==> src/rtl/ball_controller.sv <==
// Pong ball sequencer: frame-stepped position, bounces, paddle hits and the serve/play/miss FSM.
// Optional macro BALL_SPEEDUP_EN: each paddle hit raises horizontal speed up to MAX_SPEED_X.
module ball_controller #(
    parameter int POSITION_WIDTH = 11,
    parameter int X_MIN          = 50,
    parameter int X_MAX          = 1230,
    parameter int Y_MIN          = 50,
    parameter int Y_MAX          = 750,
    parameter int RADIUS         = 10,
    parameter int SPEED_X        = 4,
    parameter int SPEED_Y        = 3,
    parameter int START_X        = 640,
    parameter int START_Y        = 400,
    parameter int PADDLE_WIDTH   = 20,
    parameter int PADDLE_LENGTH  = 200,
    parameter int MISS_FRAMES    = 60,
    parameter int MAX_SPEED_X    = 12
) (
    input  logic                      pixel_clock,
    input  logic                      reset_n,
    input  logic                      vertical_sync,
    input  logic                      serve,
    input  logic [POSITION_WIDTH-1:0] paddle_x,
    input  logic [POSITION_WIDTH-1:0] paddle_y,
    output logic [POSITION_WIDTH-1:0] ball_x,
    output logic [POSITION_WIDTH-1:0] ball_y,
    output logic [1:0]                state,
    output logic [7:0]                rally_count,
    output logic                      hit,
    output logic                      miss
);
    localparam int W  = POSITION_WIDTH;
    localparam int E  = POSITION_WIDTH + 1;
    localparam int TW = (MISS_FRAMES > 1) ? $clog2(MISS_FRAMES) : 1;

    localparam logic [W-1:0]  SX0    = W'(START_X);
    localparam logic [W-1:0]  SY0    = W'(START_Y);
    localparam logic [W-1:0]  SPD_Y  = W'(SPEED_Y);
    localparam logic [W-1:0]  Y_TOP  = W'(Y_MIN + RADIUS);
    localparam logic [W-1:0]  Y_BOT  = W'(Y_MAX - RADIUS);
    localparam logic [W-1:0]  X_RGT  = W'(X_MAX - RADIUS);
    localparam logic [E-1:0]  UP_LIM = E'(Y_MIN + RADIUS + SPEED_Y);
    localparam logic [E-1:0]  DN_ADD = E'(RADIUS + SPEED_Y);
    localparam logic [E-1:0]  Y_MAXE = E'(Y_MAX);
    localparam logic [E-1:0]  X_MAXE = E'(X_MAX);
    localparam logic [E-1:0]  RAD_E  = E'(RADIUS);
    localparam logic [E-1:0]  XL_LIM = E'(X_MIN + RADIUS);
    localparam logic [E-1:0]  PW_E   = E'(PADDLE_WIDTH);
    localparam logic [E-1:0]  PL_E   = E'(PADDLE_LENGTH);
    localparam logic [TW-1:0] T_LAST = TW'(MISS_FRAMES - 1);

    typedef enum logic [1:0] {
        IDLE = 2'b00,
        PLAY = 2'b01,
        MISS = 2'b10,
        BAD  = 2'b11
    } state_t;

    state_t        st;
    logic          vs_q;
    logic          dir_x;
    logic          dir_y;
    logic          serve_toggle;
    logic [TW-1:0] timer;
    logic [W-1:0]  speed_x;

`ifdef BALL_SPEEDUP_EN
    localparam logic [W-1:0] SPD_MAX = W'(MAX_SPEED_X);
    logic [W-1:0] speed_q;
    assign speed_x = speed_q;
`else
    assign speed_x = W'(SPEED_X);
`endif

    logic         tick;
    logic [E-1:0] bx_e, by_e, py_e, sx_e, face_r;
    logic         up_wall, dn_wall, r_wall, in_x, in_y;
    logic         hit_now, miss_now;

    // All boundary tests use one extra bit and additive forms only.
    always_comb begin
        tick     = vertical_sync & ~vs_q;
        bx_e     = {1'b0, ball_x};
        by_e     = {1'b0, ball_y};
        py_e     = {1'b0, paddle_y};
        sx_e     = {1'b0, speed_x};
        face_r   = {1'b0, paddle_x} + PW_E + RAD_E;
        up_wall  = by_e < UP_LIM;
        dn_wall  = (by_e + DN_ADD) > Y_MAXE;
        r_wall   = (bx_e + RAD_E + sx_e) > X_MAXE;
        in_x     = (bx_e >= face_r) && (bx_e < face_r + sx_e);
        in_y     = (by_e >= py_e) && (by_e <= py_e + PL_E);
        hit_now  = ~dir_x & in_x & in_y;
        miss_now = ~dir_x & ~hit_now & (bx_e < XL_LIM + sx_e);
    end

    assign state = st;

    always_ff @(posedge pixel_clock or negedge reset_n) begin
        if (!reset_n) begin
            st           <= IDLE;
            vs_q         <= 1'b0;
            ball_x       <= SX0;
            ball_y       <= SY0;
            dir_x        <= 1'b1;
            dir_y        <= 1'b0;
            serve_toggle <= 1'b0;
            timer        <= '0;
            rally_count  <= 8'd0;
            hit          <= 1'b0;
            miss         <= 1'b0;
`ifdef BALL_SPEEDUP_EN
            speed_q      <= W'(SPEED_X);
`endif
        end else begin
            vs_q <= vertical_sync;
            hit  <= 1'b0;
            miss <= 1'b0;
            if (tick) begin
                unique case (st)
                    IDLE: begin
                        ball_x <= SX0;
                        ball_y <= SY0;
                        if (serve) begin
                            st           <= PLAY;
                            dir_x        <= 1'b1;
                            dir_y        <= serve_toggle;
                            serve_toggle <= ~serve_toggle;
                            rally_count  <= 8'd0;
`ifdef BALL_SPEEDUP_EN
                            speed_q      <= W'(SPEED_X);
`endif
                        end
                    end
                    PLAY: begin
                        if (hit_now) begin
                            ball_x <= face_r[W-1:0];
                            dir_x  <= 1'b1;
                            hit    <= 1'b1;
                            if (rally_count != 8'hFF)
                                rally_count <= rally_count + 8'd1;
`ifdef BALL_SPEEDUP_EN
                            if (speed_q < SPD_MAX)
                                speed_q <= speed_q + 1'b1;
`endif
                        end else if (miss_now) begin
                            st    <= MISS;
                            miss  <= 1'b1;
                            timer <= '0;
                        end else if (dir_x && r_wall) begin
                            ball_x <= X_RGT;
                            dir_x  <= 1'b0;
                        end else if (dir_x) begin
                            ball_x <= ball_x + speed_x;
                        end else begin
                            ball_x <= ball_x - speed_x;
                        end
                        // A miss freezes the ball on both axes.
                        if (!miss_now) begin
                            if (!dir_y && up_wall) begin
                                ball_y <= Y_TOP;
                                dir_y  <= 1'b1;
                            end else if (dir_y && dn_wall) begin
                                ball_y <= Y_BOT;
                                dir_y  <= 1'b0;
                            end else if (dir_y) begin
                                ball_y <= ball_y + SPD_Y;
                            end else begin
                                ball_y <= ball_y - SPD_Y;
                            end
                        end
                    end
                    MISS: begin
                        if (timer == T_LAST) begin
                            st     <= IDLE;
                            ball_x <= SX0;
                            ball_y <= SY0;
                            timer  <= '0;
                        end else begin
                            timer <= timer + 1'b1;
                        end
                    end
                    BAD: begin
                        st     <= IDLE;
                        ball_x <= SX0;
                        ball_y <= SY0;
                    end
                endcase
            end
        end
    end
endmodule

==> config.mk <==
export PLATFORM = asap7
export DESIGN_NAME = ball_controller
export DESIGN_NICKNAME = d
export VERILOG_FILES = /design/src/rtl/ball_controller.sv
export SDC_FILE = /design/constraint.sdc
export NUM_CORES = 1
export LEC_CHECK = 0
export BUFFER_PORTS_ARGS = -buffer_cell BUFx3_ASAP7_75t_R
export CAP_MARGIN = 5
export CORE_MARGIN = 1
export CORE_UTILIZATION = 23
export CORNER = BC
export DETAILED_ROUTE_END_ITERATION = 16
export GPL_TIMING_DRIVEN = 0
export PLACE_DENSITY = 0.46
export SETUP_SLACK_MARGIN = 30.0
export SYNTH_ARGS = -nofsm -noshare
export SYNTH_HDL_FRONTEND = slang
export SYNTH_SLANG_ARGS = --single-unit
==> constraint.sdc <==
# times in ps, capacitances in fF
create_clock -name pixel_clock -period 800 [get_ports pixel_clock]
set_input_delay 0 -clock pixel_clock [delete_from_list [all_inputs] [get_ports pixel_clock]]
set_output_delay 0 -clock pixel_clock [all_outputs]
set_load 0.5 [all_outputs]
== Yosys cells after proc, flatten, opt, wreduce, memory -nomap -nowiden ==
Cells that the tools add are included.

* $add $sub $neg: 13
* Multipliers: 0
* Divide/modulo/power cells: 0
* $lt $le $gt $ge: 8
* Eq/ne operators: 15
* Shift operators: 0
* Mux-type cells: 42
* Bitwise operators: 9
* Reduce and logical (&&, ||, !) cells: 18

{| class="wikitable"
|+ Operator list
! kind !! number
|-
| 11-bit two-way mux || 10
|-
| 11-bit one-hot mux with 3 select lines || 2
|-
| 11-bit by 4-bit adder with 12-bit output, second input constant || 2
|-
| 12-bit by 3-bit adder with 12-bit output, second input constant || 2
|-
| 8-bit two-way mux || 3
|-
| 5-bit AND reduction || 4
|-
| 6-bit two-way mux || 3
|-
| 8-bit one-hot mux with 2 select lines || 1
|-
| 1-bit two-way mux || 15
|-
| 2-bit inequality test, second input constant || 7
|-
| 11-bit by 5-bit adder with 12-bit output, second input constant || 1
|-
| 11-bit by 8-bit adder with 12-bit output, second input constant || 1
|-
| 12-bit by 4-bit adder with 12-bit output, second input constant || 1
|-
| 11-bit by 12-bit >= comparator with 1-bit output || 1
|-
| 12-bit by 10-bit > comparator with 1-bit output, second input constant || 1
|-
| 12-bit by 11-bit > comparator with 1-bit output, second input constant || 1
|-
| 11-bit by 12-bit less-or-equal comparator with 1-bit output || 1
|-
| 11-bit by 12-bit less-than comparator with 1-bit output || 1
|-
| 6-bit one-hot mux with 2 select lines || 1
|-
| 11-bit by 2-bit adder with 11-bit output, second input constant || 1
|-
| 11-bit by 3-bit adder with 11-bit output, second input constant || 1
|-
| 11-bit >= comparator || 1
|-
| 11-bit by 6-bit less-than comparator with 1-bit output, second input constant || 1
|-
| 11-bit by 7-bit less-than comparator with 1-bit output, second input constant || 1
|-
| 21 further kinds || 42
|}

* Register bits after elaboration: 44
* Bits in latches: 0
* RAM bits: 0
* Memory bits (read-only): 0
* Input port bits: 26
* Output and inout port bits: 34
* Memories kept: 0

== Depth between registers and ports, before layout ==
Gate-level depths: netlist of the first run.

* Depth in word-level cells: 14
* Depth in mapped cells: 14

== Least setup slack after synthesis of the first run ==
No wires, ideal clock.

* Path kind: register to register
* Start: reg dir_x
* End: reg ball_x[10]
* Setup time: 14.9 ps
* Arrival: 326.0 ps
* Setup slack: 459.1 ps
* Cell stages (with the launch flop): 15
* Buffers on the path: 0
* Period minus slack after synthesis: 340.9 ps
* Path through: DFFASRHQNx1 INVx1 FAx1 INVx1 FAx1 INVx1 FAx1 INVx1 OR4x1 OR3x1 OA21x2 XNOR2x2 OR3x1 OA21x2 AO32x1

* Longest elaborated chain between the ends: 8
* Elaborated cells on any way between the ends: 14

{| class="wikitable"
|+ RTL lines
! element !! RTL line !! RTL
|-
| start, declared || 61 || <nowiki>logic dir_x;</nowiki>
|-
| start signal, assigned || 105 || <nowiki>dir_x <= 1'b1;</nowiki>
|-
| start signal, assigned || 126 || <nowiki>dir_x <= 1'b1;</nowiki>
|-
| start signal, assigned || 138 || <nowiki>dir_x <= 1'b1;</nowiki>
|-
| 1-bit NOT || 93, 94 ||
|-
| 1-bit bitwise AND (2 in series) || 93 || <nowiki>hit_now = ~dir_x & in_x & in_y;</nowiki>
|-
| 1-bit NOT || 94 || <nowiki>miss_now = ~dir_x & ~hit_now & (bx_e < XL_LIM + sx_e);</nowiki>
|-
| 1-bit bitwise AND (2 in series) || 94 ||
|-
| 3-bit inequality test (no line) || -- ||
|-
| 3-bit AND reduction (no line) || -- ||
|-
| end signal, assigned || 137 || <nowiki>ball_x <= face_r[W-1:0];</nowiki>
|-
| end signal, assigned || 154 || <nowiki>ball_x <= ball_x + speed_x;</nowiki>
|-
| end signal, assigned || 156 || <nowiki>ball_x <= ball_x - speed_x;</nowiki>
|-
| end, declared || 25 || <nowiki>output logic [POSITION_WIDTH-1:0] ball_x,</nowiki>
|}

Several ways; a longest one is shown, not always the timed one. The select of a mux whose other input is x is not followed.
A chain may end at the register's enable or synchronous reset.

== Final worst setup path of the first run ==
Ends and elaborated chain as after synthesis.

==> results.ini, run 1 <==
[outcome]
status=completed

[cts]
cts.sinks=44
cts_resized=0
cts_buffer_depth=2
cts_tree=built
clock_latency_ps=45
numCtsBuffers=5
cts.clk_slew.worst_paths_ps=20
cts_setup_buffers=0
cts-root-buf=BUFx4
cts_max_level=2

[timing]
worst_pin_slew_ps=133
setup_violations=0
max_slew_margin_pct=58.3
min_period_over_period_pct=46.3
skew_ps=3.48
setup_tns_ps=0
grt_setup_unrepaired=no
fin_crit_ps=370
fmax_ghz=2.70
slew_viol_final=0
timing_hold_violations_final=0

[grt]
grtUsagem2_pct=14.2
grt_overflow=0
busiest_layer=M2
grt_pass1_wl_um=2720
m3_usage_pct=11.5
grt_pass1_vias=5153
track_usage_pct=5.81
grt_start_max_net_pins=39
use_m4_pct=1.14

[run]
max_cap_viol_count=0

[logic_synthesis]
synth_area_leader_cell=DFFASRHQNx1
yosysSeqAreaShare_pct=24.5
ys.flop_type=DFFASRHQNx1
postSynth.asyncResetShare_pct=100
synthTopCellsByArea=DFFASRHQNx1 (25%), AO21x1 (6.1%), XNOR2x2 (5.9%)
synth.distinct_cells=47
syn_avg_cell_area_um2=0.121
synth_top_area_share_pct=24.5
yosysWarningCount=1
syn_inst=562
synthesis.area_um2=68.0
synth-seq-cells=44

[placed_design]
dpl.hpwl_um=1310
io_buffer_count=53
gp_congestion=0.531

[cells_and_area]
fill_cells=1437
nNetsFinal=712
final_core_utilization_pct=27.5
final_common_cell=INVx1
area_delta_synth_final_pct=18.0
layout_common_cells=INVx1 (70), BUFx3 (58), AO21x1 (47)
layout-drive-gt1-share_pct=37.6
diodes=0

[pwr]
power_density_mw_per_mm2=8750
p_leak_nw=48.4
peakVddDrop_mv=1.56

[drt]
ant_nets=0
drc_errors=0
drtIter0Drc=131
routed_wl_um=1770
routed_via_density=7.00
wl_m4_um=88
m2_length_um=776
firstDrtPassIters=3
wl_per_cell_um=2.19
m3WireLength_um=858
vias=5659

[critical_path]
critPathCaptureType=flop
path_max_fanout=7
arrival_ps=403
worstPathRequired_ps=833
reg2reg_slack_ps=430
path_class=flop to flop
worst_setup_path_start_kind=flop

[floorplan]
die-area_um2=368
die_x_um=19.2
initial_utilization_pct=23.3
die_y_um=19.2
ios=60
core_region_area_um2=291
rows=63

[hold_path]
hp-class=input pin to flop

==> stage by stage <==
stage               cell area, um^2  total power [mW]  std cells  hold WS (ps)  setup WS, ps
floorplan                      69.8             0.562        605         -25.8           459
global placement               78.1             0.653        784          1.74           433
detailed placement             78.1             0.652        784          1.78           433
CTS                            80.2             0.707        809         0.816           430
global route                   80.2             0.734        809          1.50           415
finish                         80.2             0.702        809          2.42           430
==> cell type report <==
class                   count  area [um^2]  share of cell area (%)
well taps                 126         3.67                    4.58
clock buffers               8        0.831                    1.04
plain buffers              36         3.22                    4.02
repair buffers             70         5.88                    7.32
tie cells                  44         1.92                    2.40
inverters                  70         3.06                    3.82
flip-flops and latches     44         16.7                    20.8
multi-input cells         411         45.0                    56.0
==> cell families (layout without fill, tap and decap cells) <==
logic type	after synthesis	count (layout)	share of synthesized area [%]
other cells	1	44	0.0644
fa+ha+maj	9	9	2.17
flops	44	44	24.5
xor+xnor	37	37	8.82
compound gates	164	164	27.4
simple gates	201	201	27.8
buf+inv	106	184	9.25
==> worst max-delay path, stage by stage, from the launching register on <==
cell         delay (ps)
DFFASRHQNx1          59
INVx1                38
FAx1                 26
INVx1                14
FAx1                 25
INVx1                21
FAx1                 35
INVx1                10
OR4x1                30
OR3x1                21
OA21x2               13
XNOR2x2              20
OR3x1                11
OA21x2               15
AO32x1               17
==> report_power, final <==
| part | total [mW] | switching [mW] | internal (mW) |
|---|---|---|---|
| sequential | 0.144 | 0.0342 | 0.109 |
| clock | 0.0530 | 0.0291 | 0.0239 |
| combinational | 0.506 | 0.238 | 0.267 |
==> routing by layer <==
layer,up-vias,part of all wire [%]
M7,-,0
M6,0,0
M1,2179,-
M5,0,2.6
M2,3227,44
M4,41,5.0
M3,212,48
==> synth_stat cells (2+ instances only) <==
master       count
AND3x1          34
OR5x1            2
NOR3x1           4
AOI22x1          3
OA22x2           7
AO222x2          2
AND4x1          20
OA211x2         18
INVx1           70
NOR2x1          17
FAx1             4
BUFx2           23
AND3x2           2
AO32x1           6
OR2x2           13
DFFASRHQNx1     44
OAI22x1          4
OA222x2          2
AO21x1          47
XNOR2x1          4
BUFx3            5
BUFx4f           2
OR4x1           13
XNOR2x2         25
XOR2x2           8
AO221x1          8
AO21x2           3
AND2x4           3
OA21x2          29
AOI21x1         12
MAJx2            5
AND2x2          20
BUFx6f           6
NAND2x1         28
OAI21x1         12
AND5x1           3
OR3x1           38
AO22x1           7
==> timing repair <==
item | CTS | global route
endpoints found under the hold margin | 53 | 0
setup endpoints to repair | 0 | 0
hold buffers | 17 | 0
==> sequential cells by signal, summed over array words and instances (netlist names) <==
register and cells:
ball_x 11, ball_y 11, dir_x 1, dir_y 1, hit 1, miss 1
rally_count 8, serve_toggle 1, state 2, timer 6, vs_q 1
==> path summary, 6_finish.rpt <==
| check | from | endpoint | depth (start not counted) |
|---|---|---|---|
| worst max-delay path | dir_x | ball_x[10] | 14 |
| worst min-delay path | serve | state[0] | 5 |
| worst max register to register | dir_x | ball_x[10] | 14 |
| worst min register to register | rally_count[0] | rally_count[0] | 1 |
| max in group asynchronous | reset_n | ball_y[3] | 5 |
| min in group asynchronous | reset_n | dir_x | 5 |
(Power assumes the default switching activity.)
==> run 2, diff against run 1 <==
--- a/config.mk
+++ b/config.mk
@@ -12,7 +12,7 @@
 export CORNER = BC
 export DETAILED_ROUTE_END_ITERATION = 16
 export GPL_TIMING_DRIVEN = 0
-export PLACE_DENSITY = 0.46
+export PLACE_DENSITY = 0.48
 export SETUP_SLACK_MARGIN = 30.0
 export SYNTH_ARGS = -nofsm -noshare
 export SYNTH_HDL_FRONTEND = slang
==> constraint.sdc (replaced) <==
# times in ps, capacitances in fF
create_clock -name pixel_clock -period 330 [get_ports pixel_clock]
set_input_delay 0 -clock pixel_clock [delete_from_list [all_inputs] [get_ports pixel_clock]]
set_output_delay 0 -clock pixel_clock [all_outputs]
set_load 0.5 [all_outputs]
==> run 2 against run 1 <==
Against the previous run: the run now ends with negative setup slack unresolved; sequential power grew 140%; count of clock-buffer cells in the layout is the same; combinational power increased to 2.5 times the previous value; final cell count rose by 2.6%; first-iteration DRC count is 35% higher; hold slack worse by 1.1 ps; critical path depth shrank 2; clock skew down 0.50 ps.
==> results.ini, run 2 (synthesized netlist as in run 1, its figures left out) <==
[timing]
max_slew_margin_pct=58.0  ; -0.31 points
setup_tns_ps=-17.3  ; -17.3 ps
skew_ps=2.98  ; -0.499 ps
fin_hold_ws_ps=1.30  ; -1.12 ps
grt_setup_unrepaired=yes
worst_pin_slew_ps=134  ; +0.996 ps
timing_hold_violations_final=0  ; unchanged
fin_crit_ps=334  ; -36.0 ps
fin_ws_ps=-4.30  ; -434 ps
fmax_ghz=2.99  ; +11%
min_period_over_period_pct=101  ; +55 points
slew_viol_final=0  ; unchanged
setup_violations=11  ; +11

[critical_path]
reg2reg_slack_ps=-4  ; -434 ps
critPathCaptureType=flop
worst_setup_path_start_kind=flop
arrival_ps=364  ; -39 ps
r2r-end=ball_y[1]
crit_chain=AO22x2 > OA211x2 > OA222x2 > OA222x2 > OA21x2 > OR4x1 > AOI211x1 > NAND2x1 > AO21x2 > BUFx6f > OR3x1 > OAI21x1
cpMostUsedCell=OA222x2
slowest_delay_ps=58  ; about the same
slowest_stage=DFFASRHQNx1
cp_num_buf_inv=1  ; -3
critical_path.top_delay_family=compound AO/OA/AOI/OAI gates
regToRegStartpoint=ball_y[0]
path_max_fanout=6  ; -1
worstPathRequired_ps=360  ; -473 ps
path_class=flop to flop
ff2ff_path_depth=12  ; -2

[drt]
ant_nets=0  ; unchanged
firstDrtPassIters=4  ; +1
m2_length_um=797  ; +2.7%
m3WireLength_um=852  ; -0.70%
drc_errors=0  ; unchanged
wl_m4_um=96  ; +9.1%
vias=5723  ; +1.1%
drtIter0Drc=177  ; +35%
wl_per_cell_um=2.14  ; -2.0%
routed_wl_um=1780  ; +0.56%
routed_via_density=6.90  ; -1.4%

[grt]
grt_overflow=0  ; unchanged
track_usage_pct=5.88  ; +0.067 points
grt_pass1_wl_um=2770  ; +1.7%
grt_pass1_vias=5346  ; +3.7%
grt_start_max_net_pins=39  ; unchanged

[cts]
numCtsBuffers=5  ; unchanged
cts.sinks=44  ; unchanged
cts_tree=built
cts-root-buf=BUFx4
cts_buffer_depth=2  ; unchanged
cts_max_level=2  ; unchanged
clock_latency_ps=44  ; about the same
cts.clk_slew.worst_paths_ps=20  ; about the same

[cells_and_area]
final_common_cell=BUFx3
multi_input_area_um2=45.2  ; +0.62%
instances_no_fill=830  ; +2.6%
seqCellArea_um2=16.7  ; unchanged
area_delta_synth_final_pct=22.5
layout-drive-gt1-share_pct=40.1  ; +2.4 points
diodes=0  ; unchanged
nNetsFinal=733  ; +2.9%
design_area_um2=83.3  ; +3.8%
fill_cells=1430  ; -0.49%
top_regs=ball_x x11, ball_y x11, rally_count x8
layout_common_cells=BUFx3 (73), INVx1 (69), AO21x1 (47)
final_core_utilization_pct=28.6  ; +1.0 points

[pwr]
switching_share_pct=41.8  ; -1.1 points
pwr-share-clk_pct=9.0  ; +1.5 points
power_density_mw_per_mm2=21500  ; +150%
pwr-share-comb_pct=72.0  ; about the same
power.internal_mw=1.04  ; +160%
peakVddDrop_mv=3.51  ; +130%
seq_power_share_pct=19.0  ; -1.5 points
p_total_mw=1.79  ; +150%
p_sw_mw=0.747  ; +150%
p_leak_nw=52.2  ; +7.8%

[placed_design]
io_buffer_count=53  ; unchanged
dpl.hpwl_um=1330  ; +1.3%
gp_congestion=0.562  ; +5.9%
pre_cts_ws_ps=-17.9  ; -451 ps
dp_cells=784  ; unchanged
dpl-instance-area_um2=78.3  ; +0.21%

[floorplan]
die_y_um=19.2  ; unchanged
die_x_um=19.2  ; unchanged
die-area_um2=368  ; unchanged
core_region_area_um2=291  ; unchanged
initial_utilization_pct=23.3  ; unchanged
rows=63  ; unchanged
ios=60  ; unchanged

[outcome]
violations=negative setup slack
status=finished, violations left

[hold_path]
hold_depth=5  ; unchanged
hold_end=state[0]
hold_start=serve
hp-class=input pin to flop

[run]
max_cap_viol_count=0  ; unchanged

==> run 2: cell types whose count changed in the layout (fill, tap and decap cells not counted) <==
cell and change:
INVx1 -1, BUFx12 +2, NAND2x1 -3, AND3x4 +1
BUFx3 +15, NAND2x2 +3, BUFx6f +9, BUFx2 -5
AND3x2 -1, INVx3 +1
==> run 2: layout make-up <==
cell class	count	area share, %
multi-input cells	411	54.3
flip-flops and latches	44	20.0
repair buffers	91	9.77
well taps	126	4.41
plain buffers	36	4.05
inverters	70	3.71
tie cells	44	2.31
clock buffers	8	1.38
==> run 2: layer usage <==
| metal | global-route usage [%] | part of all wire [%] |
|---|---|---|
| M5 | 1.21 | 1.9 |
| M6 | 0 | 0 |
| M7 | 0 | 0 |
| M4 | 0.972 | 5.4 |
| M3 | 11.8 | 48 |
| M2 | 14.5 | 45 |
==> run 2: what timing repair did <==
item,CTS,global route
gates resized for setup,5,4
pin swaps,33,12
endpoints found under the hold margin,53,0
hold buffers,16,0
setup buffers,17,4
gates cloned,1,0
setup endpoints to repair,41,42
==> run 2: worst register-to-register path: cells and delay by family, from the launching register on <==
kind	cells	stage delay (ps)
AO/OA/AOI/OAI	8	171
AND/OR/NAND/NOR	3	74
flip-flops	1	58
buffers and inverters	1	17
==> run 2: power groups by stage <==
stage	logic [mW]	clock network [mW]	registers, mW
2_1_floorplan	1.02	0	0.340
3_3_place_gp	1.23	0	0.354
3_5_place_dp	1.23	0	0.354
4_1_cts	1.28	0.166	0.340
5_1_grt	1.35	0.170	0.344
6_report	1.29	0.162	0.339
==> run 2: how the worst max path moves through the flow <==
stage / from / end / slack (ps) / cells after the start
after detailed placement: dir_x / ball_x[10] / -18 / 14
final: ball_y[0] / ball_y[1] / -4 / 12
after global routing: ball_y[0] / ball_y[1] / -11 / 12
after floorplan: dir_x / ball_x[10] / 5 / 14
after global placement: dir_x / ball_x[10] / -18 / 14
after CTS: ball_y[0] / ball_y[1] / -7 / 12
==> run 3, diff against run 2 <==
--- a/config.mk
+++ b/config.mk
@@ -5,14 +5,14 @@
 export SDC_FILE = /design/constraint.sdc
 export NUM_CORES = 1
 export LEC_CHECK = 0
-export BUFFER_PORTS_ARGS = -buffer_cell BUFx3_ASAP7_75t_R
 export CAP_MARGIN = 5
 export CORE_MARGIN = 1
-export CORE_UTILIZATION = 23
+export CORE_UTILIZATION = 35
 export CORNER = BC
 export DETAILED_ROUTE_END_ITERATION = 16
+export DONT_BUFFER_PORTS = 1
 export GPL_TIMING_DRIVEN = 0
-export PLACE_DENSITY = 0.48
+export PLACE_DENSITY = 0.59
 export SETUP_SLACK_MARGIN = 30.0
 export SYNTH_ARGS = -nofsm -noshare
 export SYNTH_HDL_FRONTEND = slang
==> run 3 against run 2 <==
Against the previous run: the flow still finishes with violations (negative setup slack); final cell count fell by 7.7%; hold slack improved by 0.054 ps; die area fell by 31%; utilization rose by 13 points; largest power group unchanged; critical endpoint is now ball_x[5]; routed wire length fell by 6.6%.
==> results.ini, run 3 (synthesized netlist as in run 1, its figures left out) <==
[timing]
max_slew_margin_pct=53.8  ; -4.2 points
fin_crit_ps=334  ; -0.147 ps
fmax_ghz=2.99  ; about the same
setup_tns_ps=-21.2  ; -3.93 ps
skew_ps=4.35  ; +1.38 ps
timing_hold_violations_final=0  ; unchanged
min_period_over_period_pct=101  ; about the same
grt_setup_unrepaired=yes
fin_ws_ps=-4.15  ; +0.147 ps
worst_pin_slew_ps=148  ; +13.3 ps
slew_viol_final=0  ; unchanged
setup_violations=9  ; -2

[drt]
wl_per_cell_um=2.17  ; +1.2%
routed_via_density=7.37  ; +6.9%
vias=5648  ; -1.3%
firstDrtPassIters=4  ; unchanged
drtIter0Drc=86  ; -51%
drc_errors=0  ; unchanged
ant_nets=0  ; unchanged
routed_wl_um=1660  ; -6.6%

[placed_design]
dpl.hpwl_um=1240  ; -6.9%
io_buffer_count=0  ; -100%
dpl-instance-area_um2=73.0  ; -6.8%
gp_congestion=0.565  ; +0.53%

[critical_path]
path_class=flop to flop
worst_setup_path_start_kind=flop
critical_path.top_delay_family=compound AO/OA/AOI/OAI gates
cp_num_buf_inv=1  ; unchanged
crit_chain=OR2x2 > MAJx2 > OA221x2 > AO222x2 > AND3x2 > OAI22x1 > AOI211x1 > NAND2x1 > BUFx3 > AND3x1 > OR3x1 > OA21x2
arrival_ps=365  ; about the same
path_max_fanout=10  ; +4
cp.depth=12  ; unchanged
critPathCaptureType=flop
worstPathRequired_ps=360  ; about the same
slowest_delay_ps=61  ; +2 ps
slowest_stage=DFFASRHQNx1
ff2ff_path_depth=12  ; unchanged

[cts]
cts_buffer_depth=2  ; unchanged
clock_latency_ps=45  ; about the same
cts-root-buf=BUFx4
cts.sinks=44  ; unchanged
cts_tree=built
numCtsBuffers=5  ; unchanged
cts_max_level=2  ; unchanged
cts.clk_slew.worst_paths_ps=23  ; +3 ps

[pwr]
power_density_mw_per_mm2=21300  ; -0.63%
p_leak_nw=48.3  ; -7.4%
peakVddDrop_mv=5.26  ; +50%

[cells_and_area]
top_regs=ball_x x11, ball_y x11, rally_count x8
fill_cells=1023  ; -28%
area_delta_synth_final_pct=15.6
multi_input_area_um2=45.1  ; -0.35%
design_area_um2=78.6  ; -5.6%
final_common_cell=INVx1
seqCellArea_um2=16.7  ; unchanged
nNetsFinal=693  ; -5.5%
diodes=0  ; unchanged
layout_common_cells=INVx1 (69), AO21x1 (47), BUFx2 (44), DFFASRHQNx1 (44), TIEHIx1 (44)
layout-drive-gt1-share_pct=36.3  ; -3.8 points

[floorplan]
initial_utilization_pct=35.6  ; +12 points
ios=60  ; unchanged
die_x_um=15.9  ; -17%
die-area_um2=254  ; -31%
rows=51  ; -19%
die_y_um=15.9  ; -17%
core_region_area_um2=191  ; -34%

[hold_path]
hp-class=input pin to flop
hold_depth=4  ; -1

[grt]
track_usage_pct=7.88  ; +2.0 points
grt_pass1_wl_um=2580  ; -7.0%
grt_start_max_net_pins=42  ; +7.7%
grt_pass1_vias=5215  ; -2.5%
grt_overflow=0  ; unchanged

[run]
max_cap_viol_count=0  ; unchanged

[outcome]
violations=negative setup slack
status=finished, violations left

[run 3: cell type report]
type,instances,share of cell area [%]
Inverter,70,3.91
Tie cell,44,2.45
Timing Repair Buffer,51,5.79
Clock inverter,1,0.0928
Clock buffer,7,1.04
Multi-Input combinational cell,411,57.3
Tap cell,102,3.78
Sequential cell,44,21.2
Buffer,36,4.36
[run 3: worst paths after layout]
kind	slack (ps)	endpoint	from
max in group asynchronous	264	ball_x[7]	reset_n
worst max register to register	-4	ball_x[5]	ball_y[4]
worst min register to register	47	rally_count[0]	rally_count[0]
min in group asynchronous	6	rally_count[2]	reset_n
worst min-delay path	1	ball_x[4]	paddle_x[4]
worst max-delay path	-4	ball_x[5]	ball_y[4]
[run 3: timing repair]
action / CTS / global route
endpoints found under the hold margin: 59 / 0
setup endpoints to repair: 41 / 41
pin swaps: 11 / 12
hold buffers: 22 / 0
gates cloned: 2 / 0
gates resized for setup: 9 / 0
setup buffers: 22 / 5
[run 3: power breakdown]
| part | leakage, nW | switching [mW] | internal (mW) |
|---|---|---|---|
| logic | 42.6 | 0.584 | 0.623 |
| registers | 5.05 | 0.0721 | 0.265 |
| clock network | 0.701 | 0.0697 | 0.0624 |
[run 3: per-stage QoR]
step,util (%),power (mW),instances,setup WS [ps],hold WS [ps]
global placement,38.2,1.47,707,-13.5,-14.0
detailed placement,38.2,1.48,707,-18.6,-14.1
floorplan,-,1.36,605,5.09,-25.8
global route,41.1,1.74,766,-9.55,2.13
CTS,40.9,1.67,761,-1.31,1.90
finish,41.1,1.68,766,-4.15,1.35
[run 3: metal layers]
layer  share of wire (%)  track usage (%)  wire length [um]
M7                     0                0                 0
M6                     0                0                 0
M2                    38             18.0               634
M4                   9.6             2.19               159
M5                   2.0             1.28                34
M3                    50             16.6               832
[run 3: worst min-delay path: cells and delay by family]
family / cells / cell delay, ps
AND/OR/NAND/NOR: 2 / 31
XOR/XNOR: 1 / 18
AO/OA/AOI/OAI: 1 / 12
